## src/rtl/mem_bus_pkg.sv

```systemverilog
// Shared definitions for the L1-to-memory bus arbiter: FSM states, client indices,
// tag read bit and line length.
package mem_bus_pkg;

  typedef enum logic [2:0] {
    IDLE,
    REQ,
    RD_BEATS,
    WR_BEATS,
    DONE
  } arb_state_t;

  localparam int ICACHE         = 0;
  localparam int DCACHE         = 1;
  localparam int TAG_READ_BIT   = 12;
  localparam int BEATS_PER_LINE = 8;

endpackage

```

## src/rtl/arb_rr_picker.sv

```systemverilog
// Combinational 2-way grant. Round-robin on ties by default; with ARB_DCACHE_PRIORITY_EN
// defined the dcache wins every tie and rr_last is ignored.
module arb_rr_picker
  import mem_bus_pkg::*;
(
  input  logic [1:0] reqcyc,
  input  logic       rr_last,
  output logic       grant
);

`ifdef ARB_DCACHE_PRIORITY_EN
  logic unused_rr_last;
  assign unused_rr_last = rr_last;

  always_comb begin
    grant = reqcyc[DCACHE] ? 1'(DCACHE) : 1'(ICACHE);
  end
`else
  // On a tie the client that did not own the bus last time wins.
  always_comb begin
    if (reqcyc[ICACHE] && reqcyc[DCACHE]) grant = ~rr_last;
    else                                   grant = reqcyc[DCACHE] ? 1'(DCACHE) : 1'(ICACHE);
  end
`endif

endmodule

```

## src/rtl/cache_mem_arbiter.sv

```systemverilog
// Arbitrates icache/dcache 8-beat line fills and writebacks onto one memory bus.
// Optional build macro: ARB_DCACHE_PRIORITY_EN (fixed dcache priority instead of round-robin).
module cache_mem_arbiter
  import mem_bus_pkg::*;
#(
  parameter int WORDSIZE = 64,
  parameter int TAGWIDTH = TAG_READ_BIT + 1,
  parameter int BEATS    = BEATS_PER_LINE
) (
  input  logic                clk,
  input  logic                reset,
  input  logic [1:0]          c_reqcyc,
  input  logic [WORDSIZE-1:0] c_req [2],
  input  logic [TAGWIDTH-1:0] c_reqtag [2],
  output logic [1:0]          c_reqack,
  output logic [1:0]          c_respcyc,
  output logic [WORDSIZE-1:0] c_resp,
  output logic [TAGWIDTH-1:0] c_resptag,
  input  logic [1:0]          c_respack,
  output logic                m_reqcyc,
  output logic [WORDSIZE-1:0] m_req,
  output logic [TAGWIDTH-1:0] m_reqtag,
  input  logic                m_reqack,
  input  logic                m_respcyc,
  input  logic [WORDSIZE-1:0] m_resp,
  input  logic [TAGWIDTH-1:0] m_resptag,
  output logic                m_respack
);

  localparam int BEAT_W   = $clog2(BEATS) + 1;
  localparam int READ_BIT = TAGWIDTH - 1;
  localparam logic [BEAT_W-1:0] LAST_BEAT = BEAT_W'(BEATS - 1);

  arb_state_t          state_q, state_d;
  logic                owner_q, owner_d;
  logic                rr_last_q, rr_last_d;
  logic [BEAT_W-1:0]   beat_q, beat_d;
  logic                grant;

  logic [1:0]          c_reqack_d, c_respcyc_d;
  logic [WORDSIZE-1:0] c_resp_d, m_req_d;
  logic [TAGWIDTH-1:0] c_resptag_d, m_reqtag_d;
  logic                m_reqcyc_d, m_respack_d;

  arb_rr_picker u_picker (
    .reqcyc  (c_reqcyc),
    .rr_last (rr_last_q),
    .grant   (grant)
  );

  always_comb begin
    state_d     = state_q;
    owner_d     = owner_q;
    rr_last_d   = rr_last_q;
    beat_d      = beat_q;
    m_reqcyc_d  = m_reqcyc;
    m_req_d     = m_req;
    m_reqtag_d  = m_reqtag;
    c_reqack_d  = '0;
    c_respcyc_d = c_respcyc;
    c_resp_d    = c_resp;
    c_resptag_d = c_resptag;
    m_respack_d = 1'b0;

    unique case (state_q)
      IDLE: begin
        if (|c_reqcyc) begin
          owner_d    = grant;
          m_req_d    = c_req[grant];
          m_reqtag_d = c_reqtag[grant];
          m_reqcyc_d = 1'b1;
          state_d    = REQ;
        end
      end
      REQ: begin
        if (m_reqack) begin
          m_reqcyc_d          = 1'b0;
          c_reqack_d[owner_q] = 1'b1;
          beat_d              = '0;
          state_d             = m_reqtag[READ_BIT] ? RD_BEATS : WR_BEATS;
        end
      end
      RD_BEATS: begin
        // The m_respack guard stops the beat just acked from being captured twice.
        if (c_respcyc[owner_q]) begin
          if (c_respack[owner_q]) begin
            c_respcyc_d = '0;
            m_respack_d = 1'b1;
            beat_d      = beat_q + BEAT_W'(1);
            if (beat_q == LAST_BEAT) state_d = DONE;
          end
        end else if (m_respcyc && !m_respack) begin
          c_resp_d             = m_resp;
          c_resptag_d          = m_resptag;
          c_respcyc_d[owner_q] = 1'b1;
        end
      end
      WR_BEATS: begin
        // A beat is only latched once the client has seen the previous ack pulse.
        if (m_reqcyc) begin
          if (m_reqack) begin
            m_reqcyc_d          = 1'b0;
            c_reqack_d[owner_q] = 1'b1;
            beat_d              = beat_q + BEAT_W'(1);
            if (beat_q == LAST_BEAT) state_d = DONE;
          end else if (!c_reqcyc[owner_q]) begin
            m_reqcyc_d = 1'b0;
          end
        end else if (c_reqcyc[owner_q] && !c_reqack[owner_q]) begin
          m_reqcyc_d = 1'b1;
          m_req_d    = c_req[owner_q];
          m_reqtag_d = c_reqtag[owner_q];
        end
      end
      DONE: begin
        m_reqcyc_d  = 1'b0;
        c_respcyc_d = '0;
        rr_last_d   = owner_q;
        state_d     = IDLE;
      end
      default: state_d = IDLE;
    endcase
  end

  always_ff @(posedge clk or posedge reset) begin
    if (reset) begin
      state_q   <= IDLE;
      owner_q   <= 1'b0;
      rr_last_q <= 1'b1;
      beat_q    <= '0;
      m_reqcyc  <= 1'b0;
      m_req     <= '0;
      m_reqtag  <= '0;
      c_reqack  <= '0;
      c_respcyc <= '0;
      c_resp    <= '0;
      c_resptag <= '0;
      m_respack <= 1'b0;
    end else begin
      state_q   <= state_d;
      owner_q   <= owner_d;
      rr_last_q <= rr_last_d;
      beat_q    <= beat_d;
      m_reqcyc  <= m_reqcyc_d;
      m_req     <= m_req_d;
      m_reqtag  <= m_reqtag_d;
      c_reqack  <= c_reqack_d;
      c_respcyc <= c_respcyc_d;
      c_resp    <= c_resp_d;
      c_resptag <= c_resptag_d;
      m_respack <= m_respack_d;
    end
  end

endmodule

```

## config.mk

```make
export PLATFORM = asap7
export DESIGN_NAME = cache_mem_arbiter
export DESIGN_NICKNAME = d
export VERILOG_FILES = /design/src/rtl/mem_bus_pkg.sv /design/src/rtl/arb_rr_picker.sv /design/src/rtl/cache_mem_arbiter.sv
export SDC_FILE = /design/constraint.sdc
export NUM_CORES = 1
export LEC_CHECK = 0
export ABC_AREA = 0
export BUFFER_PORTS_ARGS = -buffer_cell BUFx2_ASAP7_75t_R
export CAP_MARGIN = 20
export CORE_MARGIN = 1
export CORE_UTILIZATION = 34
export CORNER = BC
export DETAILED_ROUTE_END_ITERATION = 6
export GPL_ROUTABILITY_DRIVEN = 0
export HOLD_SLACK_MARGIN = 15.0
export SETUP_SLACK_MARGIN = 20.0
export SYNTH_ARGS = -nofsm -noshare
export SYNTH_HDL_FRONTEND = slang
export SYNTH_SLANG_ARGS = --single-unit
```

## constraint.sdc

```tcl
# times in ps, capacitances in fF
create_clock -name clk -period 880 [get_ports clk]
set_clock_uncertainty 20 [all_clocks]
set_input_delay 88 -clock clk [delete_from_list [all_inputs] [get_ports clk]]
set_output_delay 88 -clock clk [all_outputs]
set_load 0.5 [all_outputs]
```

## asap7_excerpts/config.mk

```make
# Some lines of asap7/config.mk
# A value set with ?= is a default, which the design's own settings replace.
export DONT_USE_CELLS          = *x1p*_ASAP7* *xp*_ASAP7*
export DONT_USE_CELLS          += SDF* ICG*
export IO_PLACER_H             ?= M4
export IO_PLACER_V             ?= M5
export PLACE_DENSITY ?= 0.60
export MIN_ROUTING_LAYER       ?= M2
export MIN_CLK_ROUTING_LAYER   ?= M4
export MAX_ROUTING_LAYER       ?= M7
```

## asap7_excerpts/tech.lef

```lef
# Some lines of asap7/lef/asap7_tech_1x_201209.lef
LAYER M1
  TYPE ROUTING ;
  DIRECTION VERTICAL ;
  PITCH 0.036 ;
  WIDTH 0.018 ;
END M1
LAYER M2
  TYPE ROUTING ;
  DIRECTION HORIZONTAL ;
  WIDTH 0.018 ;
  PITCH 0.045 0.036 ;
END M2
LAYER M3
  TYPE ROUTING ;
  DIRECTION VERTICAL ;
  PITCH 0.036 ;
  WIDTH 0.018 ;
END M3
LAYER M4
  TYPE ROUTING ;
  DIRECTION HORIZONTAL ;
  PITCH 0.048 ;
  WIDTH 0.024 ;
END M4
LAYER M5
  TYPE ROUTING ;
  DIRECTION VERTICAL ;
  PITCH 0.048 ;
  WIDTH 0.024 ;
END M5
LAYER M6
  TYPE ROUTING ;
  DIRECTION HORIZONTAL ;
  PITCH 0.064 ;
  WIDTH 0.032 ;
END M6
LAYER M7
  TYPE ROUTING ;
  DIRECTION VERTICAL ;
  PITCH 0.064 ;
  WIDTH 0.032 ;
  TYPE ROUTING ;
  DIRECTION VERTICAL ;
END M7
# Some lines of asap7/lef/asap7sc7p5t_28_R_1x_220121a.lef
SITE asap7sc7p5t
  CLASS CORE ;
  SIZE 0.054 BY 0.270 ;
END asap7sc7p5t
```

## asap7_excerpts/setRC.tcl

```tcl
# Some lines of asap7/setRC.tcl
# kohm/um and fF/um, for estimates until the routed wires are extracted.
set_layer_rc -layer M2 -resistance 4.62311E-02 -capacitance 1.84542E-01
set_layer_rc -layer M3 -resistance 3.63251E-02 -capacitance 1.53955E-01
set_layer_rc -layer M4 -resistance 2.03083E-02 -capacitance 1.89434E-01
set_layer_rc -layer M5 -resistance 1.93005E-02 -capacitance 1.71593E-01
set_layer_rc -layer M6 -resistance 1.18619E-02 -capacitance 1.76146E-01
set_layer_rc -layer M7 -resistance 1.25311E-02 -capacitance 1.47030E-01
set_wire_rc -signal -resistance 3.23151E-02 -capacitance 1.73323E-01
set_wire_rc -clock -resistance 5.13971E-02 -capacitance 1.44549E-01
```

## asap7_excerpts/cells.lib

```liberty
/* Excerpt of the cell library that the flow read, with its values unchanged. It holds, for a
   selection of cell families, the type with the most instances after synthesis of the first run. It
   also covers part of the worst setup path after synthesis of the first run. Delay tables are given
   for some arcs of that path, cut to the rows and columns near its slews and loads. Units and
   nominal conditions, the same in each file, are given once. Other cells, attributes and tables are
   omitted. */
/* asap7/lib/NLDM/asap7sc7p5t_INVBUF_RVT_FF_nldm_220122.lib.gz */
library (asap7sc7p5t_INVBUF_RVT_FF_nldm_211120) {
  delay_model : table_lookup;
  capacitive_load_unit (1,ff);
  leakage_power_unit : "1pW";
  time_unit : "1ps";
  voltage_unit : "1V";
  nom_temperature : 0;
  nom_voltage : 0.77;
  operating_conditions (PVT_0P77V_0C) {
    process : 1;
    temperature : 0;
    voltage : 0.77;
  }
  lu_table_template (delay_template_7x7_x1) {
    variable_1 : input_net_transition;
    variable_2 : total_output_net_capacitance;
  }
  cell (BUFx12f_ASAP7_75t_R) {
    area : 0.26244;
    pin (Y) {
      direction : output;
      function : "A";
      timing () {
        related_pin : "A";
        timing_sense : positive_unate;
        timing_type : combinational;
        cell_rise (delay_template_7x7_x1) {
          index_1 ("10, 20, 40");
          index_2 ("5.76, 11.52, 23.04");
          values ( \
            "13.2901, 15.1454, 18.3575", \
            "15.7783, 17.655, 20.8807", \
            "19.1883, 21.0962, 24.3763" \
          );
        }
      }
    }
    pin (A) {
      direction : input;
      capacitance : 2.60175;
    }
  }
  cell (BUFx3_ASAP7_75t_R) {
    area : 0.08748;
    pin (Y) {
      direction : output;
      function : "A";
      timing () {
        related_pin : "A";
        timing_sense : positive_unate;
        timing_type : combinational;
        cell_fall (delay_template_7x7_x1) {
          index_1 ("5, 10");
          index_2 ("5.76, 11.52");
          values ( \
            "16.5021, 21.2998", \
            "18.1104, 22.91" \
          );
        }
      }
    }
    pin (A) {
      direction : input;
      capacitance : 0.693513;
    }
  }
  cell (INVx1_ASAP7_75t_R) {
    area : 0.04374;
    leakage_power () {
      value : 32.6162;
    }
    pin (Y) {
      direction : output;
      function : "!A";
    }
    pin (A) {
      direction : input;
      capacitance : 0.683716;
    }
  }
}
/* asap7/lib/NLDM/asap7sc7p5t_OA_RVT_FF_nldm_211120.lib.gz */
library (asap7sc7p5t_OA_RVT_FF_nldm_211120) {
  lu_table_template (delay_template_7x7_x1) {
    variable_1 : input_net_transition;
    variable_2 : total_output_net_capacitance;
  }
  cell (OA31x2_ASAP7_75t_R) {
    area : 0.2187;
    pin (Y) {
      direction : output;
      function : "(A1 * B1) + (A2 * B1) + (A3 * B1)";
      timing () {
        related_pin : "A1";
        timing_sense : positive_unate;
        timing_type : combinational;
        cell_rise (delay_template_7x7_x1) {
          index_1 ("5, 10");
          index_2 ("1.44, 2.88");
          values ( \
            "21.0511, 23.8419", \
            "22.3755, 25.1763" \
          );
        }
      }
    }
    pin (A1) {
      direction : input;
      capacitance : 0.976859;
    }
    pin (A2) {
      direction : input;
      capacitance : 0.981166;
    }
    pin (A3) {
      direction : input;
      capacitance : 1.15869;
    }
    pin (B1) {
      direction : input;
      capacitance : 0.556164;
    }
  }
}
/* asap7/lib/NLDM/asap7sc7p5t_SIMPLE_RVT_FF_nldm_211120.lib.gz */
library (asap7sc7p5t_SIMPLE_RVT_FF_nldm_250407) {
  lu_table_template (delay_template_7x7) {
    variable_1 : input_net_transition;
    variable_2 : total_output_net_capacitance;
  }
  cell (AND2x2_ASAP7_75t_R) {
    area : 0.08748;
    cell_leakage_power : 91.3895;
    leakage_power () {
      value : 91.3895;
    }
    pin (Y) {
      direction : output;
      function : "(A * B)";
    }
    pin (A) {
      direction : input;
      capacitance : 0.565527;
    }
    pin (B) {
      direction : input;
      capacitance : 0.577011;
    }
  }
  cell (NAND2x2_ASAP7_75t_R) {
    area : 0.1458;
    pin (Y) {
      direction : output;
      function : "(!A) + (!B)";
      timing () {
        related_pin : "A";
        timing_sense : negative_unate;
        timing_type : combinational;
        cell_rise (delay_template_7x7) {
          index_1 ("5, 10, 20, 40");
          index_2 ("5.76, 11.52");
          values ( \
            "13.6363, 21.3366", \
            "15.3199, 23.0438", \
            "18.7669, 26.515", \
            "24.8643, 33.517" \
          );
        }
      }
    }
    pin (A) {
      direction : input;
      capacitance : 2.09909;
    }
    pin (B) {
      direction : input;
      capacitance : 2.22176;
    }
  }
  cell (OR5x1_ASAP7_75t_R) {
    area : 0.11664;
    pin (Y) {
      direction : output;
      function : "(A) + (B) + (C) + (D) + (E)";
      timing () {
        related_pin : "E";
        timing_sense : positive_unate;
        timing_type : combinational;
        cell_fall (delay_template_7x7) {
          index_1 ("5, 10, 20");
          index_2 ("0.72, 1.44, 2.88");
          values ( \
            "31.5083, 34.6834, 39.835", \
            "32.3439, 35.5111, 40.6736", \
            "33.7983, 36.968, 42.1233" \
          );
        }
      }
    }
    pin (A) {
      direction : input;
      capacitance : 0.56734;
    }
    pin (B) {
      direction : input;
      capacitance : 0.522478;
    }
    pin (C) {
      direction : input;
      capacitance : 0.520474;
    }
    pin (D) {
      direction : input;
      capacitance : 0.52088;
    }
    pin (E) {
      direction : input;
      capacitance : 0.561649;
    }
  }
}
/* asap7/lib/NLDM/asap7sc7p5t_SEQ_RVT_FF_nldm_220123.lib */
library (asap7sc7p5t_SEQ_RVT_FF_nldm_220123) {
  cell (DFFASRHQNx1_ASAP7_75t_R) {
    area : 0.37908;
    leakage_power () {
      value : 190.671;
    }
    pin (QN) {
      direction : output;
      function : "IQN";
    }
    pin (CLK) {
      direction : input;
      capacitance : 0.503152;
    }
    pin (D) {
      direction : input;
      capacitance : 0.623429;
    }
    pin (RESETN) {
      direction : input;
      capacitance : 0.802909;
    }
    pin (SETN) {
      direction : input;
      capacitance : 1.16446;
    }
    ff (IQN,IQNN) {
      clear : "!SETN";
      clocked_on : "CLK";
      next_state : "!D";
      preset : "!RESETN";
    }
  }
}
```

* The excerpt's cells in the synthesized netlist of the first run
** Cells by type
- INVx1 :: number 170, area of all instances 7.436 sq um
- DFFASRHQNx1 :: number 169, area of all instances 64.065 sq um
- AND2x2 :: number 163, area of all instances 14.259 sq um
- OA31x2 :: number 77, area of all instances 16.840 sq um
- BUFx3 :: number 13, area of all instances 1.137 sq um
- BUFx12f :: number 3, area of all instances 0.787 sq um
- OR5x1 :: number 2, area of all instances 0.233 sq um
- NAND2x2 :: number 1, area of all instances 0.146 sq um
- types not in the excerpt (24) :: number 346, area of all instances 31.886 sq um
- total :: number 944, area of all instances 136.790 sq um

* Slew, load and delay along the worst setup path after synthesis of the first run
No wires, ideal clock.
** Start of the path
- Path kind :: input to register
- Arrival at the input port :: 88.0 ps
** Arcs
- OR5x1 :: pins E -> Y, transitions fall -> fall, slew at the input 0.0 ps, load 2.04 fF, arc delay 36.0 ps
- OA211x2 :: pins C -> Y, transitions fall -> fall, slew at the input 18.4 ps, load 0.69 fF, arc delay 29.9 ps
- BUFx3 :: pins A -> Y, transitions fall -> fall, slew at the input 9.4 ps, load 6.01 fF, arc delay 18.1 ps
- NAND2x2 :: pins A -> Y, transitions fall -> rise, slew at the input 13.2 ps, load 6.07 fF, arc delay 16.8 ps
- BUFx12f :: pins A -> Y, transitions rise -> rise, slew at the input 24.0 ps, load 12.87 fF, arc delay 18.7 ps
- BUFx12f :: pins A -> Y, transitions rise -> rise, slew at the input 11.6 ps, load 9.59 fF, arc delay 14.9 ps
- OA31x2 :: pins A1 -> Y, transitions rise -> rise, slew at the input 9.3 ps, load 0.62 fF, arc delay 20.6 ps
** At the end point
- Arrival time :: 243.1 ps
- Data required time :: 845.3 ps
- Slack :: 602.2 ps

==> results of run 1 <==
==> registers in the layout, indices dropped and copies added, names as in the netlist <==
name and flops:
c_resp 64, m_req 64, c_resptag 13, m_reqtag 13
beat_q 4, state_q 3, c_reqack 2, c_respcyc 2
m_reqcyc 1, m_respack 1, owner_q 1, rr_last_q 1
==> layout make-up <==
| cell class | instances | area (µm²) | share of cell area, % |
|---|---|---|---|
| tap | 146 | 4.26 | 2.32 |
| clock buffer | 24 | 4.40 | 2.40 |
| multi-input combinational | 539 | 59.7 | 32.5 |
| timing repair buffer | 482 | 35.6 | 19.4 |
| clock inverter | 8 | 0.700 | 0.381 |
| sequential | 169 | 64.1 | 34.9 |
| inverter | 172 | 7.63 | 4.15 |
| tie | 169 | 7.39 | 4.02 |
==> critical path, stage by stage (launching register included) <==
cell and delay [ps]:
DFFASRHQNx1 59, INVx1 32, AO32x1 28, AO32x2 26, BUFx3 26, NAND2x2 101
BUFx6f 44, OA31x2 37
==> cells in the final DEF, fill, tap and decap left out, drive strengths merged, types with 3 or more instances in the layout <==
master / synthesis / final
AO32: 3 / 3
INV: 172 / 180
OA211: 5 / 5
AND2: 163 / 163
DFFASRHQN: 169 / 169
AND4: 3 / 3
OAI22: 3 / 3
BUF: 63 / 506
AO21: 83 / 83
TIEHI: 1 / 169
AOI21: 4 / 4
OR3: 4 / 4
OA21: 80 / 80
AND3: 8 / 8
NAND2: 92 / 92
OA31: 77 / 77
==> synthesized netlist by cell type (2+ instances only) <==
master	count
AND2x2	163
NAND3x1	2
OR2x2	2
AOI21x1	4
OR4x1	2
BUFx6f	2
AND4x1	3
OA211x2	5
BUFx3	13
OA21x2	80
OAI22x1	3
INVx1	170
OR5x1	2
NAND2x1	91
DFFASRHQNx1	169
AND3x1	8
AO32x1	3
AO21x1	83
OA31x2	77
BUFx12f	3
BUFx2	44
OAI21x1	2
OR3x1	4
==> path summary, 6_finish.rpt <==
path                       slack, ps                   from                  endpoint  cells past startpoint
min reg2reg                       20  beat_q[3]$_DFFE_PP0P_     beat_q[3]$_DFFE_PP0P_                      1
max                              422    owner_q$_DFFE_PP0P_      m_req[9]$_DFFE_PP0P_                      7
min in group clk                  20  beat_q[3]$_DFFE_PP0P_     beat_q[3]$_DFFE_PP0P_                      1
min                               16                  reset  c_resptag[0]$_DFFE_PP0P_                      2
max in group asynchronous        660                  reset     rr_last_q$_DFFE_PP1P_                      4
max reg2reg                      422    owner_q$_DFFE_PP0P_      m_req[9]$_DFFE_PP0P_                      7
==> layer usage <==
layer	part of all wire [%]	up-vias	GRT usage (%)	wire length, µm
M1	-	4035	-	-
M2	38	5679	20.1	1370
M3	41	763	15.2	1490
M4	16	191	5.85	578
M5	4.8	4	3.14	172
M6	0	4	0	0
M7	0.14	-	0	5
==> report_power, final <==
group	internal (mW)	switching, mW
Combinational	0.648	0.518
Clock	0.143	0.113
Sequential	0.528	0.0819
==> through the flow <==
step | hold WS [ps] | instance area, µm² | utilization [%] | instances | worst slack, ps
after global placement | 18.5 | 173 | 43.9 | 1599 | 420
after floorplan | 17.3 | 144 | - | 1112 | 334
after global routing | 16.2 | 184 | 46.7 | 1709 | 409
final | 15.9 | 184 | 46.7 | 1709 | 422
after detailed placement | 19.5 | 173 | 44.0 | 1600 | 417
after CTS | 15.1 | 184 | 46.6 | 1707 | 422
==> logic make-up after synthesis <==
kind of cell	share of synthesized area (%)
flops	46.8
simple gates	18.2
other cells	0.0320
buf+inv	9.60
compound gates	25.4
==> summary.txt, run 1 <==
Synthesis
  • Synth async-reset ratio: 100%
  • Synth Area per Inst: 0.145 µm²
  • Post-Syn Instances: 944
  • Register area share after synthesis: 46.8%
  • Most used flip-flop cell after synthesis: DFFASRHQNx1
  • Ranking of synthesized cells by area: DFFASRHQNx1, OA31x2, AND2x2, OA21x2, NAND2x1
  • Yosys top cell by area: DFFASRHQNx1
  • Number of library cell types mapped by synthesis: 32
  • Yosys reg bits: 169
  • Post-Syn Area: approximately 140 µm²
  • YS warnings: 1
  • Synth top area share: 46.8%

Drt
  • Wirelength per Cell: about 2.1 µm
  • Remaining DRCs: 0
  • DRT Pass-1 Iters: 4
  • Initial DRC Count: ~220
  • DRT antenna net count: 0
  • Via density: 6.25
  • Final WL: 3620 µm
  • Via count: about 11,000

Status
  • Violated checks: max-slew violations
  • Run status: finished, violations left

Critical path
  • Startpoint types: register
  • Worst setup EP type: register
  • Setup CP Type: reg2reg
  • Worst Path Arrival: 486 ps
  • Max FO, Critical Path: just under 80
  • Crit path required time: 909 ps

Global route
  • Vias in the first global route: between 10,000 and 15,000
  • Largest net degree at the start of global routing: 139
  • Global-route usage over all layers: 8.87%
  • First-pass GRT wire length: roughly 5500 µm
  • GRT Residual Overflow: 0

Floorplan
  • # IOs: roughly 400
  • Die width: 22.1 µm
  • Chip height: 22.1 µm
  • Total die area: 487 µm²
  • Initial core utilization: 34.7%
  • FP Rows: 73
  • Core region area: 394 µm²

Cells and area
  • Fin nets: 1,789
  • Share of layout cells above drive strength 1: 54.3%
  • Area Overhead vs Synth: 34.4%
  • Antenna cells: 0
  • Fillers: 1,979

STA
  • Slew @ Worst Pin: 435 ps
  • Final Max Slew Viols: 74
  • FMAX: 2180 MHz
  • Tcrit/Tclk final: 52.0%
  • Period minus WS final: 458 ps
  • Final Hold Vio Count: 0
  • Final setup TNS: 0 ps
  • Endpoints failing setup: 0
  • Rel. slew slack: -35.9%
  • RSZ-0062 raised after global routing: no

Clock tree
  • Cts bufs inserted: 17
  • Setup Buffers After CTS: 0
  • CTS tree: done
  • CTS max path bufs: 2
  • Clock net sink count: 169
  • Reg clk slew, reported paths: ~13 ps
  • Clk Latency, worst-skew pair: 64 ps
  • Cts hold-fix bufs: 75
  • Post-cts sizing count: 0
  • Clk root buf: BUFx4
  • H-tree depth: 4

Place
  • Port-buffer cells: 398
  • DP HPWL: around 2600 µm

Pwr
  • Lkg Pwr: 91.4 nW
  • Worst VDD drop: approximately 0.0036 V
  • PwrDens: 11,000 nW/µm²
  • Design Power: ~2.0 mW

Run
  • Max_cap viols: 0

Hold path
  • Worst hold path type: in2async
Power figures use the tool's default switching activity.
==> run 2, diff against run 1 <==
- ABC_AREA: 0 -> 1
- clock period: 880 -> 460 ps (I/O delays scaled with it)
==> summary.txt, run 2 <==
Critical path
  • Reg2reg setup slack: 15 ps (-407 ps)
  • WP depth: 8 (+1)
  • Cells on worst reg2reg path: 8 (+1)
  • Worst-path cell chain: BUFx6f -> NAND2x1 -> OAI21x1 -> NAND3x1 -> AOI21x1 -> BUFx6f -> NAND2x1 -> NAND2x1
  • Startpoint types: register
  • Worst Path Arrival: 479 ps (-8 ps)
  • Setup CP Type: reg2reg
  • Critical Path End: m_req[9]$_DFFE_PP0P_
  • Top cell by count, worst path: NAND2x1
  • Worst setup EP type: register
  • CP startpoint: owner_q$_DFFE_PP0P_
  • Max stage delay on crit path: 67 ps (-33 ps)
  • CP max-delay cell: DFFASRHQNx1
  • Crit path required time: 494 ps (-415 ps)
  • Max FO, Critical Path: 80 (+2.6%)
  • WP buf/inv: 2 (-1)
  • Crit Reg-Reg Endpoint: m_req[9]$_DFFE_PP0P_
  • Reg-to-Reg Start: owner_q$_DFFE_PP0P_
  • Crit path max-delay family: simple AND/OR/NAND/NOR gates

STA
  • Final setup TNS: 0 ps (unchanged)
  • Final Max Slew Viols: 0 (-100%)
  • Final Hold Vio Count: 0 (unchanged)
  • Hold slack: 16.4 ps (+0.496 ps)
  • Rel. slew slack: 14.5% (+50 points)
  • Period minus WS final: 445 ps (-13.1 ps)
  • RSZ-0062 raised after global routing: no
  • Endpoints failing setup: 0 (unchanged)
  • Slew @ Worst Pin: 274 ps (-161 ps)
  • FMAX: 2250 MHz (+2.9%)
  • Tcrit/Tclk final: 96.7% (+45 points)

Floorplan
  • # IOs: 399 (unchanged)
  • Chip height: 24.7 µm (+12%)
  • Initial core utilization: 34.5% (-0.21 points)
  • Die width: 24.7 µm (+12%)
  • Total die area: 611 µm² (+26%)
  • Core region area: 508 µm² (+29%)
  • FP Rows: 83 (+14%)

Drt
  • DRT antenna net count: 0 (unchanged)
  • Remaining DRCs: 0 (unchanged)
  • Initial DRC Count: 345 (+56%)
  • Wirelength per Cell: 1.88 µm (-11%)
  • DRT Pass-1 Iters: 4 (unchanged)
  • Final WL: 5150 µm (+42%)
  • Via density: 6.22 (-0.43%)
  • Via count: 17,024 (+59%)

Synthesis
  • Post-Syn Area: 175 µm² (+28%)
  • Synth top area share: 36.5% (-10 points)
  • Most used flip-flop cell after synthesis: DFFASRHQNx1
  • Register area share after synthesis: 36.5% (-10 points)
  • Ranking of synthesized cells by area: DFFASRHQNx1, OAI21x1, NAND2x1, AO21x1, INVx1
  • Yosys top cell by area: DFFASRHQNx1
  • Number of library cell types mapped by synthesis: 25 (-22%)
  • Synth Area per Inst: 0.119 µm² (-18%)
  • Post-synth top cells: NAND2x1, INVx1, OAI21x1, DFFASRHQNx1, AO21x1
  • Synth async-reset ratio: 100% (unchanged)
  • YS warnings: 1 (unchanged)
  • Count leader, synth: NAND2x1
  • Yosys reg bits: 169 (unchanged)
  • Post-Syn Instances: 1,480 (+57%)

Clock tree
  • Reg clk slew, reported paths: 11 ps (-2 ps)
  • CTS tree: done
  • H-tree depth: 4 (unchanged)
  • Setup Buffers After CTS: 0 (unchanged)
  • Clock net sink count: 169 (unchanged)
  • Cts bufs inserted: 17 (unchanged)
  • Clk Latency, worst-skew pair: 63 ps (-2 ps)
  • Clk root buf: BUFx8
  • CTS max path bufs: 2 (unchanged)

Pwr
  • Worst VDD drop: 0.00664 V (+82%)
  • PwrDens: 14,400 nW/µm² (+30%)
  • Lkg Pwr: 141 nW (+54%)
  • Design Power: 3.74 mW (+84%)

Cells and area
  • Largest regs: c_resp: 64 flops, m_req: 64 flops
  • Commonest non-fill, non-tap cell in the layout: BUFx2
  • Most frequent cells in the layout: BUFx2, NAND2x1, INVx1
  • Fin nets: 2,798 (+56%)
  • Antenna cells: 0 (unchanged)
  • Share of layout cells above drive strength 1: 44.0% (-10 points)
  • Fillers: 2,580 (+30%)
  • Finished Core Util: 51.2% (+4.6 points)
  • Area Overhead vs Synth: 48.4%

Global route
  • Largest net degree at the start of global routing: 81 (-42%)
  • Global-route usage over all layers: 10.1% (+1.3 points)
  • Vias in the first global route: 15,620 (+54%)
  • First-pass GRT wire length: 7950 µm (+45%)
  • GRT Residual Overflow: 0 (unchanged)

Hold path
  • Worst hold path type: in2reg
  • Hold depth: 8

Run
  • Max_cap viols: 0 (unchanged)

Place
  • DP HPWL: 3470 µm (+33%)
  • Port-buffer cells: 398 (unchanged)

Status
  • Run status: finished, final reports clean
run 2: changes by cell type after synthesis, sizes merged, moves of 12 or more:
cell	delta
AND2	-79
NOR2	+12
OAI21	+250
OA31	-77
OA21	-77
AO21	+80
NAND2	+243
INV	+87
AND3	+71
BUF	+40
run 2: stage by stage:
stage,area (µm²),instances,setup slack (ps)
after floorplan,183,1648,172
after global placement,211,2135,140
after detailed placement,211,2135,135
after CTS,250,2601,133
after global routing,260,2737,92.2
final,260,2737,15.3
run 2: layout make-up:
type	instances	area (µm²)	share of cell area [%]
multi-input cells	948	91.8	35.3
repair buffers	995	73.5	28.2
flip-flops and latches	169	64.1	24.6
inverters	259	11.4	4.40
tie cells	169	7.39	2.84
clock buffers	21	5.92	2.27
well taps	166	4.84	1.86
clock inverters	10	1.41	0.543
run 2: what timing repair did:
| item | 4_1_cts | 5_1_grt |
|---|---|---|
| resized for setup | 0 | 0 |
| hold endpoints to repair | 184 | 40 |
| hold buffers | 435 | 136 |
run 2: report_power, final:
part	internal, mW	switching (mW)	total (mW)
clock	0.384	0.262	0.646
sequential	0.909	0.0938	1.00
combinational	0.997	1.10	2.09
total	2.29	1.45	3.74
run 2: cells by family after synthesis:
kind of cell	count (synthesis)	synth area share, %
simple gates	520	26.6
compound gates	427	25.6
buf+inv	362	11.2
flops	169	36.5
xor+xnor	1	0.0914
other cells	1	0.0249
run 2: worst min-delay path by stage:
| stage | from | end | slack, ps |
|---|---|---|---|
| floorplan | m_req[0]$_DFFE_PP0P_ | m_req[0]$_DFFE_PP0P_ | 23 |
| finish | c_req[72] | m_req[8]$_DFFE_PP0P_ | 16 |
| global placement | m_req[26]$_DFFE_PP0P_ | m_req[26]$_DFFE_PP0P_ | 24 |
| detailed placement | m_req[8]$_DFFE_PP0P_ | m_req[8]$_DFFE_PP0P_ | 25 |
| CTS | c_reqtag[12] | m_reqtag[12]$_DFFE_PP0P_ | -7 |
| global route | c_req[117] | m_req[53]$_DFFE_PP0P_ | 15 |
run 2: layer usage:
metal	GRT usage, %	wire (µm)
M3	20.1	2480
M5	3.23	217
M2	21.4	1780
M6	0	0
M7	0	0
M4	5.01	664
run 2: worst min-delay path, stage by stage:
cell	delay [ps]
BUFx2	11
INVx1	6
NAND2x1	6
OAI21x1	5
BUFx2	12
OAI21x1	7
NAND2x1	9
NAND2x1	7
==> run 3, diff against run 2 <==
- PLACE_DENSITY_LB_ADDON: not set -> 0.2
==> summary.txt, run 3 (synthesis gave the netlist of run 2 again) <==
Cells and area
  • Fin nets: 2,800 (+0.071%)
  • Share of layout cells above drive strength 1: 44.1% (+0.065 points)
  • Largest regs: c_resp: 64 flops, m_req: 64 flops
  • Antenna cells: 0 (unchanged)
  • Finished Cell Area: 262 µm² (+0.67%)
  • Final cell count without fillers: 2,740 (+0.11%)
  • Fillers: 2,695 (+4.5%)
  • Area Overhead vs Synth: 49.4%
  • Commonest non-fill, non-tap cell in the layout: BUFx2
  • Most frequent cells in the layout: BUFx2, NAND2x1, INVx1

Critical path
  • Worst-path cell chain: NAND2x1 -> OAI21x1 -> NAND2x2 -> INVx2 -> BUFx3 -> AND3x1 -> BUFx2 -> AO21x1 -> BUFx2
  • Worst Path Arrival: 387 ps (-91 ps)
  • Top cell by count, worst path: BUFx2
  • Reg2reg setup slack: 100 ps (+85 ps)
  • Startpoint types: register
  • Reg-to-Reg Start: owner_q$_DFFE_PP0P_
  • Crit path required time: 488 ps (-6 ps)
  • Setup CP Type: reg2reg
  • Max FO, Critical Path: 78 (-2.5%)
  • Worst setup EP type: register
  • Crit Reg-Reg Endpoint: c_resp[14]$_DFFE_PP0P_
  • WP buf/inv: 4 (+2)
  • CP max-delay cell: DFFASRHQNx1
  • Cells on worst reg2reg path: 9 (+1)
  • Crit path max-delay family: flip-flops
  • Max stage delay on crit path: 82 ps (+14 ps)

STA
  • RSZ-0062 raised after global routing: no
  • Tcrit/Tclk final: 78.2% (-18 points)
  • Rel. slew slack: 23.1% (+8.6 points)
  • Final Hold Vio Count: 0 (unchanged)
  • Endpoints failing setup: 0 (unchanged)
  • Final setup TNS: 0 ps (unchanged)
  • Final Max Slew Viols: 0 (unchanged)
  • Period minus WS final: 360 ps (-84.8 ps)
  • FMAX: 2780 MHz (+24%)
  • Hold slack: 17.6 ps (+1.16 ps)
  • Setup ws final: 100 ps (+84.8 ps)
  • Slew @ Worst Pin: 246 ps (-27.6 ps)

Run
  • Max_cap viols: 0 (unchanged)

Clock tree
  • CTS tree: done
  • CTS max path bufs: 2 (unchanged)
  • Cts bufs inserted: 17 (unchanged)
  • Clk Latency, worst-skew pair: 67 ps (+4 ps)
  • Clock net sink count: 169 (unchanged)
  • H-tree depth: 4 (unchanged)
  • Post-cts sizing count: 0 (unchanged)
  • Setup Buffers After CTS: 0 (unchanged)
  • Reg clk slew, reported paths: 11 ps (about the same)
  • Clk root buf: BUFx8
  • Cts hold-fix bufs: 434 (-0.23%)

Hold path
  • Worst hold path type: in2reg
  • Worst hold endpoint: m_req[34]$_DFFE_PP0P_
  • Hold Crit Start: c_req[98]
  • Hold depth: 8 (unchanged)

Pwr
  • Combinational Power Share: 55.4% (-0.5 points)
  • Flop pwr share: 27.0% (+0.2 points)
  • PwrDens: 14,200 nW/µm² (-1.3%)
  • Sw Ratio: 39.5% (+0.66 points)
  • Clock Power Share: 17.7% (+0.4 points)
  • Worst VDD drop: 0.00633 V (-4.6%)
  • Lkg Pwr: 141 nW (+0.29%)
  • P_sw: 1.47 mW (+1.1%)
  • Pint: 2.25 mW (-1.7%)

Floorplan
  • Core region area: 508 µm² (unchanged)
  • # IOs: 399 (unchanged)
  • FP Rows: 83 (unchanged)
  • Die width: 24.7 µm (unchanged)
  • Total die area: 611 µm² (unchanged)
  • Initial core utilization: 34.5% (unchanged)
  • Chip height: 24.7 µm (unchanged)

Drt
  • Initial DRC Count: 274 (-21%)
  • Routed M2 length: 1790 µm (+0.28%)
  • Final WL: 5120 µm (-0.60%)
  • Remaining DRCs: 0 (unchanged)
  • Via density: 6.11 (-1.7%)
  • Wirelength per Cell: 1.87 µm (-0.71%)
  • Wire length on M4: 622 µm (-6.3%)
  • Via count: 16,750 (-1.6%)
  • M3 Wirelength: 2480 µm (-0.36%)
  • DRT Pass-1 Iters: 4 (unchanged)
  • DRT antenna net count: 0 (unchanged)

Global route
  • Vias in the first global route: 15,290 (-2.1%)
  • First-pass GRT wire length: 7850 µm (-1.3%)
  • Largest net degree at the start of global routing: 79 (-2.5%)
  • GRT Residual Overflow: 0 (unchanged)
  • Global-route usage over all layers: 10.0% (-0.13 points)

Place
  • Pre-CTS setup slack: 140 ps (+4.99 ps)
  • DP HPWL: 3550 µm (+2.5%)
  • Dpl cell area: 212 µm² (about the same)
  • Port-buffer cells: 398 (unchanged)
  • Placed cell count: 2,136 (+0.047%)

Status
  • Run status: finished, final reports clean
[run 3: cell count changes in the layout (fill, tap and decap cells not counted), moves of 2 or more]
cell	delta
CKINVDCx6p67	+5
BUFx3	+3
BUFx6f	-3
CKINVDCx8	+2
INVx3	-2
[run 3: final cells by class]
type / count / area (µm²) / area share, %
Inverter: 259 / 11.4 / 4.37
Clock buffer: 18 / 5.38 / 2.05
Tap cell: 166 / 4.84 / 1.85
Tie cell: 169 / 7.39 / 2.82
Clock inverter: 14 / 3.32 / 1.27
Timing Repair Buffer: 997 / 73.9 / 28.2
Sequential cell: 169 / 64.1 / 24.4
Multi-Input combinational cell: 948 / 91.8 / 35.0
[run 3: worst max path at each step]
stage,from,slack [ps],endpoint,depth (start not counted)
after floorplan,reset,172,rr_last_q$_DFFE_PP1P_,1
after global placement,owner_q$_DFFE_PP0P_,144,c_resp[34]$_DFFE_PP0P_,6
after detailed placement,owner_q$_DFFE_PP0P_,140,c_resp[35]$_DFFE_PP0P_,6
after CTS,owner_q$_DFFE_PP0P_,131,c_resp[27]$_DFFE_PP0P_,7
after global routing,owner_q$_DFFE_PP0P_,109,c_resp[27]$_DFFE_PP0P_,7
final,owner_q$_DFFE_PP0P_,100,c_resp[14]$_DFFE_PP0P_,9
[run 3: metal layers]
layer | track usage, % | share of wire, %
M7 | 0.0274 | 0
M6 | 0.0202 | 0
M5 | 3.58 | 4.5
M4 | 4.81 | 12
M3 | 19.5 | 48
M2 | 21.4 | 35
[run 3: power groups by stage]
stage / clock, mW / combinational [mW] / sequential (mW)
after global placement: 0 / 1.79 / 1.01
after detailed placement: 0 / 1.80 / 1.02
after global routing: 0.690 / 2.16 / 1.01
after floorplan: 0 / 1.33 / 0.999
final: 0.657 / 2.06 / 1.00
after CTS: 0.669 / 2.01 / 1.00
[run 3: metrics by stage]
step | total power, mW | utilization (%)
after floorplan | 2.33 | -
after global placement | 2.80 | 41.6
after detailed placement | 2.81 | 41.6
after CTS | 3.68 | 49.6
after global routing | 3.87 | 51.6
final | 3.72 | 51.6
[run 3: worst reg2reg max path: stages, from the launching register on]
cell         delay, ps
DFFASRHQNx1         82
NAND2x1             20
OAI21x1             16
NAND2x2             17
INVx2               12
BUFx3               41
AND3x1             101
BUFx2               14
AO21x1              12
BUFx2               15
